**config.mk**
```make
export PLATFORM = ihp-sg13g2
export DESIGN_NAME = am_burst_scheduler_flat
export DESIGN_NICKNAME = d
export VERILOG_FILES = /design/src/rtl/am_burst_scheduler_if.sv /design/src/rtl/am_burst_scheduler.sv /design/src/flat_wrapper.sv
export SDC_FILE = /design/constraint.sdc
export NUM_CORES = 1
export LEC_CHECK = 0
export BUFFER_PORTS_ARGS = -buffer_cell sg13g2_buf_2
export CORE_ASPECT_RATIO = 1.2
export CORE_UTILIZATION = 53
export CTS_CLUSTER_SIZE = 7
export DETAILED_ROUTE_END_ITERATION = 12
export PLACE_DENSITY = 0.8
export SYNTH_ARGS = -nofsm -noshare
export SYNTH_HDL_FRONTEND = slang
export SYNTH_SLANG_ARGS = --single-unit
```
**constraint.sdc**
```tcl
create_clock -name clk -period 1.6 [get_ports clk]
set_input_delay 0.16 -clock clk [delete_from_list [all_inputs] [get_ports clk]]
set_output_delay 0.16 -clock clk [all_outputs]
set_load 0.005 [all_outputs]
```
**src/rtl/am_burst_scheduler_if.sv**
```systemverilog
// Handshake bundle between the distance path, the burst scheduler and the AM DAC.
// The scheduler uses the slave modport; the distance source/DAC side uses master.
interface am_burst_scheduler_if #(
  parameter int WIDTH = 13
);
  logic             run;
  logic [WIDTH-1:0] distance;
  logic             distance_valid;
  logic             dac_enable;
  logic [WIDTH-1:0] dac_distance;
  logic             busy;
  logic             burst_start;

  modport master (
    output run, distance, distance_valid,
    input  dac_enable, dac_distance, busy, burst_start
  );

  modport slave (
    input  run, distance, distance_valid,
    output dac_enable, dac_distance, busy, burst_start
  );
endinterface

```
**src/rtl/am_burst_scheduler.sv**
```systemverilog
// Parking-sensor beeper: turns distance samples into DAC tone bursts whose gap shrinks with distance.
// Outputs are registered one cycle behind the state register; no backpressure, samples are strobes.
module am_burst_scheduler #(
  parameter int WIDTH         = 13,
  parameter int LOG2_MAX_DIST = 11,
  parameter int TICK_DIV      = 50000,
  parameter int ON_TICKS      = 50,
  parameter int OFF_SHIFT     = 3,
  parameter int CONT_DIST     = 64
) (
  input logic             clk,
  input logic             reset,
  am_burst_scheduler_if.slave bus
);

  localparam int OFF_MAX = (2 ** LOG2_MAX_DIST) >> OFF_SHIFT;
  localparam int CNT_MAX = (ON_TICKS > OFF_MAX) ? ON_TICKS : OFF_MAX;
  localparam int CW      = $clog2(CNT_MAX + 1);
  localparam int PW      = $clog2(TICK_DIV);

  localparam logic [WIDTH:0]  MAX_DIST_W = (WIDTH + 1)'(2 ** LOG2_MAX_DIST);
  localparam logic [WIDTH:0]  CONT_W     = (WIDTH + 1)'(CONT_DIST);
  localparam logic [PW-1:0]   TICK_LAST  = PW'(TICK_DIV - 1);
  localparam logic [CW-1:0]   ON_LOAD    = CW'(ON_TICKS - 1);

  typedef enum logic [1:0] {
    S_IDLE = 2'd0,
    S_ON   = 2'd1,
    S_OFF  = 2'd2
  } state_t;

  state_t           state_q, state_d;
  logic [PW-1:0]    presc_q, presc_d;
  logic [CW-1:0]    cnt_q, cnt_d;
  logic [WIDTH-1:0] latched_q, latched_d;
  logic [WIDTH-1:0] shadow_q;
  logic             have_q;
  logic             start_q, start_d;
  logic             dac_enable_q;
  logic [WIDTH-1:0] dac_distance_q;
  logic             busy_q;
  logic             burst_start_q;

  logic [WIDTH-1:0] eff;
  logic             eff_ok;
  logic             eff_cont;
  logic             lat_cont;
  logic             tick;
  logic             go_on;
  logic [WIDTH-1:0] off_ticks;
  logic [CW-1:0]    off_load;

  always_comb begin
    eff       = bus.distance_valid ? bus.distance : shadow_q;
    eff_ok    = {1'b0, eff} < MAX_DIST_W;
    eff_cont  = {1'b0, eff} < CONT_W;
    lat_cont  = {1'b0, latched_q} < CONT_W;
    tick      = (state_q != S_IDLE) && (presc_q == TICK_LAST);
    off_ticks = latched_q >> OFF_SHIFT;
    // OFF time is floored at one tick, so a zero shift result loads the same as one.
    off_load  = (off_ticks == '0) ? '0 : CW'(off_ticks - WIDTH'(1));

    state_d   = state_q;
    presc_d   = tick ? '0 : presc_q + PW'(1);
    cnt_d     = cnt_q;
    latched_d = latched_q;
    start_d   = 1'b0;
    go_on     = 1'b0;

    if (!bus.run) begin
      state_d = S_IDLE;
    end else begin
      case (state_q)
        S_IDLE: begin
          if ((have_q || bus.distance_valid) && eff_ok) go_on = 1'b1;
        end
        S_ON: begin
          if (tick) begin
            if (cnt_q != '0) begin
              cnt_d = cnt_q - CW'(1);
            end else if (!eff_ok) begin
              state_d = S_IDLE;
            end else if (lat_cont && eff_cont) begin
              go_on = 1'b1;
            end else begin
              state_d = S_OFF;
              cnt_d   = off_load;
            end
          end
        end
        S_OFF: begin
          if (tick) begin
            if (cnt_q != '0) cnt_d = cnt_q - CW'(1);
            else if (!eff_ok) state_d = S_IDLE;
            else go_on = 1'b1;
          end
        end
        default: state_d = S_IDLE;
      endcase
    end

    if (go_on) begin
      state_d   = S_ON;
      latched_d = eff;
      cnt_d     = ON_LOAD;
      start_d   = 1'b1;
    end

    // Every state entry (including ON re-entry) restarts the tick phase.
    if (go_on || (state_d != state_q) || (state_d == S_IDLE)) presc_d = '0;
  end

  always_ff @(posedge clk or posedge reset) begin
    if (reset) begin
      state_q        <= S_IDLE;
      presc_q        <= '0;
      cnt_q          <= '0;
      latched_q      <= '0;
      shadow_q       <= '0;
      have_q         <= 1'b0;
      start_q        <= 1'b0;
      dac_enable_q   <= 1'b0;
      dac_distance_q <= '0;
      busy_q         <= 1'b0;
      burst_start_q  <= 1'b0;
    end else begin
      state_q       <= state_d;
      presc_q       <= presc_d;
      cnt_q         <= cnt_d;
      latched_q     <= latched_d;
      start_q       <= start_d;
      dac_enable_q  <= (state_q == S_ON);
      busy_q        <= (state_q != S_IDLE);
      burst_start_q <= start_q;
      if (state_q == S_ON) dac_distance_q <= latched_q;
      if (bus.distance_valid) begin
        shadow_q <= bus.distance;
        have_q   <= 1'b1;
      end
    end
  end

  assign bus.dac_enable   = dac_enable_q;
  assign bus.dac_distance = dac_distance_q;
  assign bus.busy         = busy_q;
  assign bus.burst_start  = burst_start_q;

endmodule

```
**src/flat_wrapper.sv**
```systemverilog
// flat-port wrapper written by rule: the top's interface ports become plain ports
module am_burst_scheduler_flat 
#(
  parameter int WIDTH         = 13,
  parameter int LOG2_MAX_DIST = 11,
  parameter int TICK_DIV      = 50000,
  parameter int ON_TICKS      = 50,
  parameter int OFF_SHIFT     = 3,
  parameter int CONT_DIST     = 64
)
  (clk, reset, bus_run, bus_distance, bus_distance_valid, bus_dac_enable, bus_dac_distance, bus_busy, bus_burst_start);
  am_burst_scheduler_if #(.WIDTH(WIDTH)) bus_i ();
  input logic clk;
  input logic reset;
  input wire logic [$bits(bus_i.run)-1:0] bus_run;
  input wire logic [$bits(bus_i.distance)-1:0] bus_distance;
  input wire logic [$bits(bus_i.distance_valid)-1:0] bus_distance_valid;
  output wire logic [$bits(bus_i.dac_enable)-1:0] bus_dac_enable;
  output wire logic [$bits(bus_i.dac_distance)-1:0] bus_dac_distance;
  output wire logic [$bits(bus_i.busy)-1:0] bus_busy;
  output wire logic [$bits(bus_i.burst_start)-1:0] bus_burst_start;
  assign bus_i.run = bus_run;
  assign bus_i.distance = bus_distance;
  assign bus_i.distance_valid = bus_distance_valid;
  assign bus_dac_enable = bus_i.dac_enable;
  assign bus_dac_distance = bus_i.dac_distance;
  assign bus_busy = bus_i.busy;
  assign bus_burst_start = bus_i.burst_start;
  am_burst_scheduler #(.WIDTH(WIDTH), .LOG2_MAX_DIST(LOG2_MAX_DIST), .TICK_DIV(TICK_DIV), .ON_TICKS(ON_TICKS), .OFF_SHIFT(OFF_SHIFT), .CONT_DIST(CONT_DIST)) u_core (.clk(clk), .reset(reset), .bus(bus_i));
endmodule
```
==> reports/metrics.cfg, run 1 <==
[outcome]
status=finished with violations
violations=max-fanout violations

[timing]
hold_violations=0
finalSetupViolCount=0
period_share_pct=92.96
rsz0062_at_grt=no
max_slew_margin_pct=90.62
fin_crit_ns=1.487
hold_ws_ns=0.02914
clock_skew_ns=0.004644
tightest_slew_ns=0.2353
tns_ns=0
slew_violations=0
clock.fmax_mhz=672.3
drv_fanout=1

[detailed_routing]
metal3_wirelength_um=4469
vias=2475
drt-initial-drc-count=156
via_per_inst=6.412
wl_metal2_um=5250
wl_metal4_um=273
drt-wirelength-per-cell_um=25.91
dr.pass1.iters=4
route.top_layer_used=Metal5
route.detailed.drc=0
drt-total-wl_um=10000
drtAntennaViolNets=0

[global_routing]
grt_pass1_wl_um=16200
grt_max_degree=17
overflow=0
first_global_vias=2603
grt_use_total_pct=7.296
antenna_found_initial=0

[worst_setup_path]
worst_r2r_endpoint=u_core.latched_q[8]
worstSetupEndpoint=u_core.latched_q[8]
path_class=reg2reg
crit_start=u_core.presc_q[7]
ff2ff_setup_slack_ns=0.11
setup.worst_path.start_class=register
endpoint_kind=register
cp_max_fo=8
required_ns=1.82
reg2reg_depth=8
r2r-start=u_core.presc_q[7]
cp.arrival_ns=1.71

[floorplan]
die_y_um=152.4
tap_cells=0
fp.dieW_um=132.8
initial_core_util_pct=55.11
fp-row-count=30
io-pin-count=33
die-area_sq_um=20250
core-area_sq_um=11050

[synth]
syn_nets=315
ys_ff_latch=71
synth.area.top_cells=dfrbpq_1 57%, mux2_1 12%, nor2_1 3.7%
synth_cell_types=31
synth_top_cell_by_area=dfrbpq_1
ys_warn_count=1
syn_area_sq_um=6089
synth_seq_area_share_pct=57.12
syn_inst=298
synth.avg_cell_area_sq_um=20.43
synth_ff_type=dfrbpq_1
synth_top_area_share_pct=57.12

[cts]
cts_tree=done
numCtsBuffers=17
clock_latency_ns=0.34
cts_setup_buffers=0
h-tree-depth=4
clkSinkCount=71
cts_root_buffer=buf_4
clkTransAtPathRegs_ns=0.03
clock_path_buffers=2

[power_and_ir_drop]
peakVddDrop_v=0.008123
p_leak_uw=0.2972
power_density_nw_per_um2=677.1

[worst_hold_path]
min_from=bus_distance[12]
hold_class=in2reg

[placement]
port_buffers=32
placedCellCount=359
hpwlAfterDp_um=7589
place_area_sq_um=6528
gp_congestion=0.4952

[cells_and_area]
final_cells=386
postLayoutCellArea_sq_um=6991
diodes=0
drive_gt1_share_pct=15.28
area_growth_pct=14.81
nNetsFinal=396

[job]
cap_violations=0

==> stage by stage <==
stage	total power, uW	setup slack [ns]	utilization [%]
after floorplan	3241	0.1472	-
after global placement	3468	0.1381	59.08
after detailed placement	3498	0.06119	59.08
after CTS	4755	0.06860	63.07
after global routing	4926	0.005478	63.27
final	4734	0.1126	63.27
==> sequential cells by signal, indices dropped and copies added (netlist names) <==
signal / count
u_core.bus.burst_start: 1
u_core.bus.dac_distance: 13
u_core.bus.busy: 1
u_core.presc_q: 16
u_core.have_q: 1
u_core.latched_q: 13
u_core.start_q: 1
u_core.cnt_q: 9
u_core.bus.dac_enable: 1
u_core.shadow_q: 13
u_core.state_q: 2
==> final cells by class <==
cell class / instances / area [sq um]
clock inverters: 9 / 48.99
clock buffers: 17 / 391.9
flip-flops and latches: 71 / 3478
fillers: 538 / 4059
repair buffers: 69 / 587.9
inverters: 13 / 85.28
multi-input cells: 207 / 2399
==> logic make-up (layout without fill, tap and decap cells) <==
group | after synthesis | in the layout | share of synthesized area, %
simple gates | 112 | 112 | 17.01
flops | 71 | 71 | 57.12
mux | 40 | 40 | 11.95
compound gates | 37 | 37 | 6.045
buf+inv | 20 | 108 | 3.576
xor+xnor | 18 | 18 | 4.291
==> cells in the final DEF, fill, tap and decap left out, types with 8 or more instances in the layout <==
master    count
buf_8        17
nor2_1       30
nand2b_1      8
dfrbpq_1     71
o21ai_1      20
buf_2        34
buf_1        33
inv_1        20
xnor2_1      11
mux2_1       39
nand3_1      11
nand2_1      15
==> layer usage <==
metal   GRT usage, %  up-vias
Metal5             0        -
Metal4        0.2049        2
Metal3         11.75       53
Metal2         17.91     1142
Metal1             -     1278
==> synthesized netlist by cell type, types with 6 or more instances <==
library cell / count
dfrbpq_1: 71
mux2_1: 39
nor2_1: 31
o21ai_1: 20
nand2_1: 15
inv_1: 12
nand3_1: 11
xnor2_1: 11
and2_1: 8
nand2b_1: 8
xor2_1: 7
a21oi_1: 6
a22oi_1: 6
nor3_1: 6
==> how the worst min path moves through the flow <==
stage	end	slack [ns]	cells after the start
floorplan	u_core.bus.burst_start	0.18	0
global placement	u_core.bus.burst_start	0.20	0
detailed placement	u_core.bus.burst_start	0.20	0
CTS	u_core.shadow_q[11]	0.01	2
global route	u_core.shadow_q[0]	0.01	2
finish	u_core.shadow_q[12]	0.03	2
==> worst max-delay path: stages (launching register included) <==
cell	delay, ns
dfrbpq_1	0.20
or4_1	0.22
nor4_2	0.15
and4_1	0.19
nand4_1	0.15
and2_2	0.16
inv_8	0.05
buf_8	0.09
mux2_1	0.16
==> what timing repair did <==
| item | in CTS | in global routing |
|---|---|---|
| setup endpoints to repair | 0 | 11 |
| gates resized for setup | 0 | 2 |
| hold buffers | 0 | 1 |
| endpoints found under the hold margin | 0 | 1 |
==> power by group <==
group / internal [uW] / switching [uW]
clock: 770 / 487
combinational: 324 / 259
sequential: 2760 / 130
total: 3860 / 876
Note: power is estimated with default switching activity, not from simulation.
==> run 2: changes to the inputs <==
ABC_AREA = 1   (was not set)
==> run 2 against run 1 <==
The run ends with max-fanout violations, negative setup slack unresolved. Combinational power up 64%. Sequential power up 5%. Count of clock-buffer cells in the layout unchanged. Total power up 11%. Synthesized cell count up 28%. Die area up 0.54%. Clock power about the same. Critical path depth up 4. Maximum frequency down 8.0%. Largest power group unchanged.
==> reports/metrics.cfg, run 2 <==
[detailed_routing]
dr.pass1.iters=4  ; unchanged
drt-initial-drc-count=217  ; +39%
via_per_inst=5.756  ; -10%
drt-total-wl_um=11200  ; +12%
drt-wirelength-per-cell_um=22.44  ; -13%
drtAntennaViolNets=0  ; unchanged
route.detailed.drc=0  ; unchanged
vias=2872  ; +16%

[synth]
synth_xor_area_share_pct=3.787  ; -0.50 points
synth_top_cell_by_area=dfrbpq_1
ys_warn_count=1  ; unchanged
ys_ff_latch=71  ; unchanged
synth_commonest_cells=71 x dfrbpq_1, 64 x nor2_1, 55 x nand2_1
syn_nets=397  ; +26%
synth_compound_area_share_pct=9.821  ; +3.8 points
synth.avg_cell_area_sq_um=16.14  ; -21%
synth_cell_types=27  ; -13%
syn_inst=380  ; +28%
synth_most_common_cell=dfrbpq_1
synth_comb_area_leader=simple AND/OR/NAND/NOR gates
synth-simple-area-share_pct=21.83  ; +4.8 points
synth_ff_type=dfrbpq_1
syn_area_sq_um=6133  ; +0.72%
synth_mux_area_share_pct=2.367  ; -9.6 points
synth.area.top_cells=dfrbpq_1 57%, nor2_1 7.6%, nand2_1 6.5%
synth_top_area_share_pct=56.72  ; -0.41 points
synth_seq_area_share_pct=56.72  ; -0.41 points

[power_and_ir_drop]
p_leak_uw=0.2691  ; -9.5%
switching_share_pct=21.25  ; +2.7 points
power_density_nw_per_um2=683.7  ; +0.98%
share_seq_of_total_power_pct=57.9  ; -3.2 points
p_int_uw=4125  ; +7.0%
p_sw_uw=1113  ; +27%
clock_power_share_pct=23.8  ; -2.8 points
peakVddDrop_v=0.008864  ; +9.1%
pwr-share-comb_pct=18.2  ; +5.9 points

[timing]
rsz0062_at_grt=yes
clock_skew_ns=0.005660  ; +0.001016 ns
slew_violations=0  ; unchanged
finalSetupViolCount=4  ; +4
tightest_slew_ns=0.2582  ; +0.02286 ns
fin_crit_ns=1.616  ; +0.1285 ns
hold_violations=0  ; unchanged
setup_ws_ns=-0.01590  ; -0.1285 ns
drv_fanout=1  ; unchanged
max_slew_margin_pct=89.70  ; -0.91 points
period_share_pct=101.0  ; +8.0 points
tns_ns=-0.03641  ; -0.03641 ns
clock.fmax_mhz=618.9  ; -8.0%

[cts]
cts_root_buffer=buf_4
clock_path_buffers=2  ; unchanged
numCtsBuffers=17  ; unchanged
clock_latency_ns=0.33  ; about the same
clkTransAtPathRegs_ns=0.03  ; about the same
h-tree-depth=4  ; unchanged
hold_buffers=0  ; unchanged
cts_tree=done
clkSinkCount=71  ; unchanged

[cells_and_area]
final-seq-area_sq_um=3484  ; +0.16%
postLayoutCellArea_sq_um=7662  ; +9.6%
diodes=0  ; unchanged
layout_common_cells=68 x dfrbpq_1, 54 x inv_1, 54 x nor2_1, 51 x buf_1, 38 x buf_2
drive_gt1_share_pct=22.65  ; +7.4 points
top_register=u_core.presc_q
area_growth_pct=24.94
layout_commonest_cell=dfrbpq_1
fillers=506  ; -5.9%
multi_input_area_sq_um=2449  ; +2.1%
largest_register_ffs=16  ; unchanged
nNetsFinal=509  ; +29%
fin_util_pct=69.00  ; +5.7 points

[global_routing]
antenna_found_initial=0  ; unchanged
overflow=0  ; unchanged
grt_max_degree=17  ; unchanged
grt_use_total_pct=7.310  ; +0.014 points
first_global_vias=2759  ; +6.0%
grt_pass1_wl_um=16720  ; +3.2%

[floorplan]
tap_cells=0  ; unchanged
core-area_sq_um=11100  ; +0.49%
die-area_sq_um=20360  ; +0.54%
initial_core_util_pct=55.23  ; +0.12 points
fp-row-count=30  ; unchanged
io-pin-count=33  ; unchanged
die_y_um=152.8  ; +0.28%
fp.dieW_um=133.2  ; +0.26%

[job]
cap_violations=0  ; unchanged

[worst_setup_path]
cp_max_fo=6  ; -2
cp.arrival_ns=1.81  ; +0.10 ns
endpoint_kind=register
setup.worst_path.start_class=register
worstSetupEndpoint=u_core.cnt_q[4]
r2r-start=u_core.cnt_q[0]
worst_r2r_endpoint=u_core.cnt_q[4]
ff2ff_setup_slack_ns=-0.02  ; -0.13 ns
crit_start=u_core.cnt_q[0]
reg2reg_depth=12  ; +4
required_ns=1.79  ; -0.03 ns
path_class=reg2reg

[placement]
gp_congestion=0.4834  ; -2.4%
port_buffers=32  ; unchanged
hpwlAfterDp_um=7724  ; +1.8%
place_area_sq_um=6809  ; +4.3%

[outcome]
violations=max-fanout violations, negative setup slack
status=finished with violations

[worst_hold_path]
hold_class=in2reg
holdPathStages=3  ; +1

## run 2: how the worst min path moves through the flow
| stage | from | slack, ns | to |
|---|---|---|---|
| 2_1_floorplan | u_core.start_q | 0.18 | u_core.bus.burst_start |
| 3_3_place_gp | u_core.start_q | 0.19 | u_core.bus.burst_start |
| 3_5_place_dp | u_core.start_q | 0.18 | u_core.bus.burst_start |
| 4_1_cts | bus_run | 0.01 | u_core.state_q[1] |
| 5_1_grt | bus_distance[11] | 0.0005 | u_core.shadow_q[11] |
| 6_report | bus_run | 0.02 | u_core.state_q[1] |
## run 2: area by class of cell
| class | instances | area share (%) |
|---|---|---|
| sequential | 71 | 45.47 |
| multi-input combinational | 254 | 31.97 |
| timing repair buffer | 100 | 13.33 |
| clock buffer | 17 | 5.115 |
| inverter | 48 | 3.481 |
| clock inverter | 9 | 0.6394 |
## run 2: timing repair
item / CTS / global route
setup buffers: 3 / 11
cloned: 0 / 0
endpoints found under the setup margin: 3 / 38
resized for setup: 0 / 52
pin swaps: 1 / 10
## run 2: power groups by stage
stage	Sequential, uW	Clock [uW]	Combinational [uW]
2_1_floorplan	3030	0	539
3_3_place_gp	3040	0	826
3_5_place_dp	3050	0	855
4_1_cts	3030	1260	863
5_1_grt	3070	1360	1060
6_report	3040	1250	955
## run 2: per-stage QoR
step                      setup WS, ns  std cells  total power [uW]  hold slack [ns]
after CTS                     0.004914        488              5160          0.01289
after floorplan                0.06071        380              3564           0.1836
after global routing           -0.1042        499              5489        0.0005094
final                         -0.01590        499              5239          0.01994
after global placement         0.06739        459              3867           0.1866
after detailed placement     -0.005961        459              3908           0.1842
## run 2: critical path, cell delays in order, from the launching register on
cell,delay [ns]
dfrbpq_2,0.19
nor2_2,0.07
nand3_1,0.13
nor3_2,0.12
nand3_1,0.13
nor2_2,0.15
nand3_1,0.20
nand2_2,0.08
nor2b_2,0.04
nor2b_2,0.13
buf_2,0.13
nand2_2,0.05
o21ai_1,0.05
## run 2: metal layers
| metal | track usage [%] | vias to the layer above | routed length (um) |
|---|---|---|---|
| Metal1 | - | 1511 | - |
| Metal2 | 19.76 | 1273 | 6373 |
| Metal3 | 10.50 | 84 | 4264 |
| Metal4 | 0 | 4 | 509 |
| Metal5 | 0 | - | 52 |
## run 2: cells by family (layout without fill, tap and decap cells)
logic type             Yosys count  count (layout)
AO/OA/AOI/OAI                   64              64
XOR/XNOR                        16              16
buffers and inverters           55             174
flip-flops                      71              71
multiplexers                     8               8
AND/OR/NAND/NOR                166             166
==> run 3: changes to the inputs <==
REMOVE_ABC_BUFFERS = 1   (was not set)
==> run 3 against run 2 <==
The run ends with max-fanout violations unresolved. Flip-flop and latch count stayed put. Maximum frequency is 5.3% higher. Critical path depth is 1 higher. Total power is 0.95% lower. Sequential power hardly changed. Worst hold slack better by 0.012 ns. Highest routed layer is now Metal4.
==> reports/metrics.cfg, run 3 (synthesized netlist as in run 2, its figures left out) <==
[worst_setup_path]
path_delay_family=simple AND/OR/NAND/NOR gates
cp_max_fo=6  ; unchanged
required_ns=1.81  ; +0.02 ns
path_buf_inv=4  ; +3
crit_top_cell=nand3_1
setup.worst_path.start_class=register
path_class=reg2reg
crit_chain=inv_2, nand2_2, nor4_2, nand3_1, buf_4, a21oi_2, nand3_1, buf_1, a21oi_2, nor2_2, nand3_1, buf_4, nor2_1
cp.arrival_ns=1.75  ; -0.06 ns
crit_slowest_cell=dfrbpq_2
critPathMaxStageDelay_ns=0.19  ; about the same
endpoint_kind=register

[global_routing]
grt_use_total_pct=7.449  ; +0.14 points
first_global_vias=2736  ; -0.83%
grt_max_degree=17  ; unchanged
antenna_found_initial=0  ; unchanged
grt_pass1_wl_um=17130  ; +2.5%
overflow=0  ; unchanged

[power_and_ir_drop]
p_total_uw=5189  ; -0.95%
power_density_nw_per_um2=691.0  ; +1.1%
p_leak_uw=0.2733  ; +1.6%
peakVddDrop_v=0.007549  ; -15%

[placement]
hpwlAfterDp_um=7866  ; +1.8%
place_ws_ns=-0.006689  ; -0.0007280 ns
gp_congestion=0.4657  ; -3.7%
port_buffers=32  ; unchanged
place_area_sq_um=6777  ; -0.48%

[detailed_routing]
drt-initial-drc-count=173  ; -20%
vias=2831  ; -1.4%
drt-total-wl_um=10790  ; -3.7%
dr.pass1.iters=4  ; unchanged
via_per_inst=5.708  ; -0.83%
drt-wirelength-per-cell_um=21.75  ; -3.1%
route.detailed.drc=0  ; unchanged
drtAntennaViolNets=0  ; unchanged

[cells_and_area]
fin_util_pct=67.63  ; -1.4 points
top_register=u_core.presc_q
fillers=523  ; +3.4%
postLayoutCellArea_sq_um=7510  ; -2.0%
multi_input_area_sq_um=2422  ; -1.1%
diodes=0  ; unchanged
drive_gt1_share_pct=20.77  ; -1.9 points
largest_register_ffs=16  ; unchanged
nNetsFinal=506  ; -0.59%
layout_commonest_cell=dfrbpq_1
area_growth_pct=22.46
layout_common_cells=66 x dfrbpq_1, 55 x nor2_1, 54 x inv_1, 50 x buf_1, 47 x nand2_1
final-seq-area_sq_um=3487  ; +0.10%

[cts]
clock_latency_ns=0.33  ; about the same
cts_tree=done
clkTransAtPathRegs_ns=0.03  ; about the same
clock_path_buffers=2  ; unchanged
clkSinkCount=71  ; unchanged
numCtsBuffers=17  ; unchanged
cts_root_buffer=buf_4
h-tree-depth=4  ; unchanged

[floorplan]
initial_core_util_pct=55.23  ; unchanged
die-area_sq_um=20360  ; unchanged
fp.dieW_um=133.2  ; unchanged
fp-row-count=30  ; unchanged
core-area_sq_um=11100  ; unchanged
tap_cells=0  ; unchanged
die_y_um=152.8  ; unchanged
io-pin-count=33  ; unchanged

[timing]
tightest_slew_ns=0.2317  ; -0.02650 ns
clock_skew_ns=0.003863  ; -0.001797 ns
slew_violations=0  ; unchanged
max_slew_margin_pct=90.76  ; +1.1 points
period_share_pct=95.87  ; -5.1 points
drv_fanout=1  ; unchanged
clock.fmax_mhz=651.9  ; +5.3%
setup_ws_ns=0.06607  ; +0.08197 ns
fin_crit_ns=1.534  ; -0.08197 ns
hold_violations=0  ; unchanged
finalSetupViolCount=0  ; -4

[outcome]
violations=max-fanout violations
status=finished with violations

[job]
cap_violations=0  ; unchanged

[worst_hold_path]
hold_class=in2reg

[run 3: report_power, final]
group / internal, uW / switching (uW)
logic: 429 / 482
clock network: 769 / 478
registers: 2900 / 131
[run 3: cell type report]
cell class	instances	share of cell area, %
clock inverter	9	0.6523
sequential	71	46.44
multi-input combinational	254	32.25
clock buffer	17	5.219
timing repair buffer	97	11.89
inverter	48	3.552
[run 3: per-stage QoR]
stage | setup TNS (ns) | cells | hold WS [ns]
after CTS | 0 | 482 | 0.03341
after global placement | 0 | 454 | 0.1852
final | 0 | 496 | 0.03159
after global routing | -0.8187 | 496 | 0.02476
after floorplan | -8.302 | 373 | 0.1836
after detailed placement | -0.006689 | 454 | 0.1867
[run 3: per-layer routing]
layer   up-vias  share of wire, %  wire [um]  GRT usage [%]
Metal4        0               3.0        322         0.1355
Metal2     1263                61       6545          21.00
Metal3       63                36       3922          9.925
Metal5        -                 0          0              0
Metal1     1505                 -          -              -
[run 3: final timing paths]
check | from | depth (start not counted) | slack, ns | end
max | u_core.presc_q[10] | 13 | 0.07 | u_core.presc_q[9]
min reg2reg | u_core.start_q | 0 | 0.20 | u_core.bus.burst_start
max reg2reg | u_core.presc_q[10] | 13 | 0.07 | u_core.presc_q[9]
max in group asynchronous | reset | 4 | 0.91 | u_core.bus.dac_distance[11]
min | bus_run | 3 | 0.03 | u_core.state_q[1]
min in group asynchronous | reset | 2 | 0.18 | u_core.bus.dac_distance[0]
[run 3: what timing repair did]
action	4_1_cts	5_1_grt
pin swaps	2	17
endpoints found under the setup margin	8	37
setup buffers	2	15
gates resized for setup	2	38
hold buffers	0	0
[run 3: tightest hold or removal path: cells and delay by family]
family                 cells  cell delay, ns
and+or+nand+nor            2            0.08
buffers and inverters      1            0.08
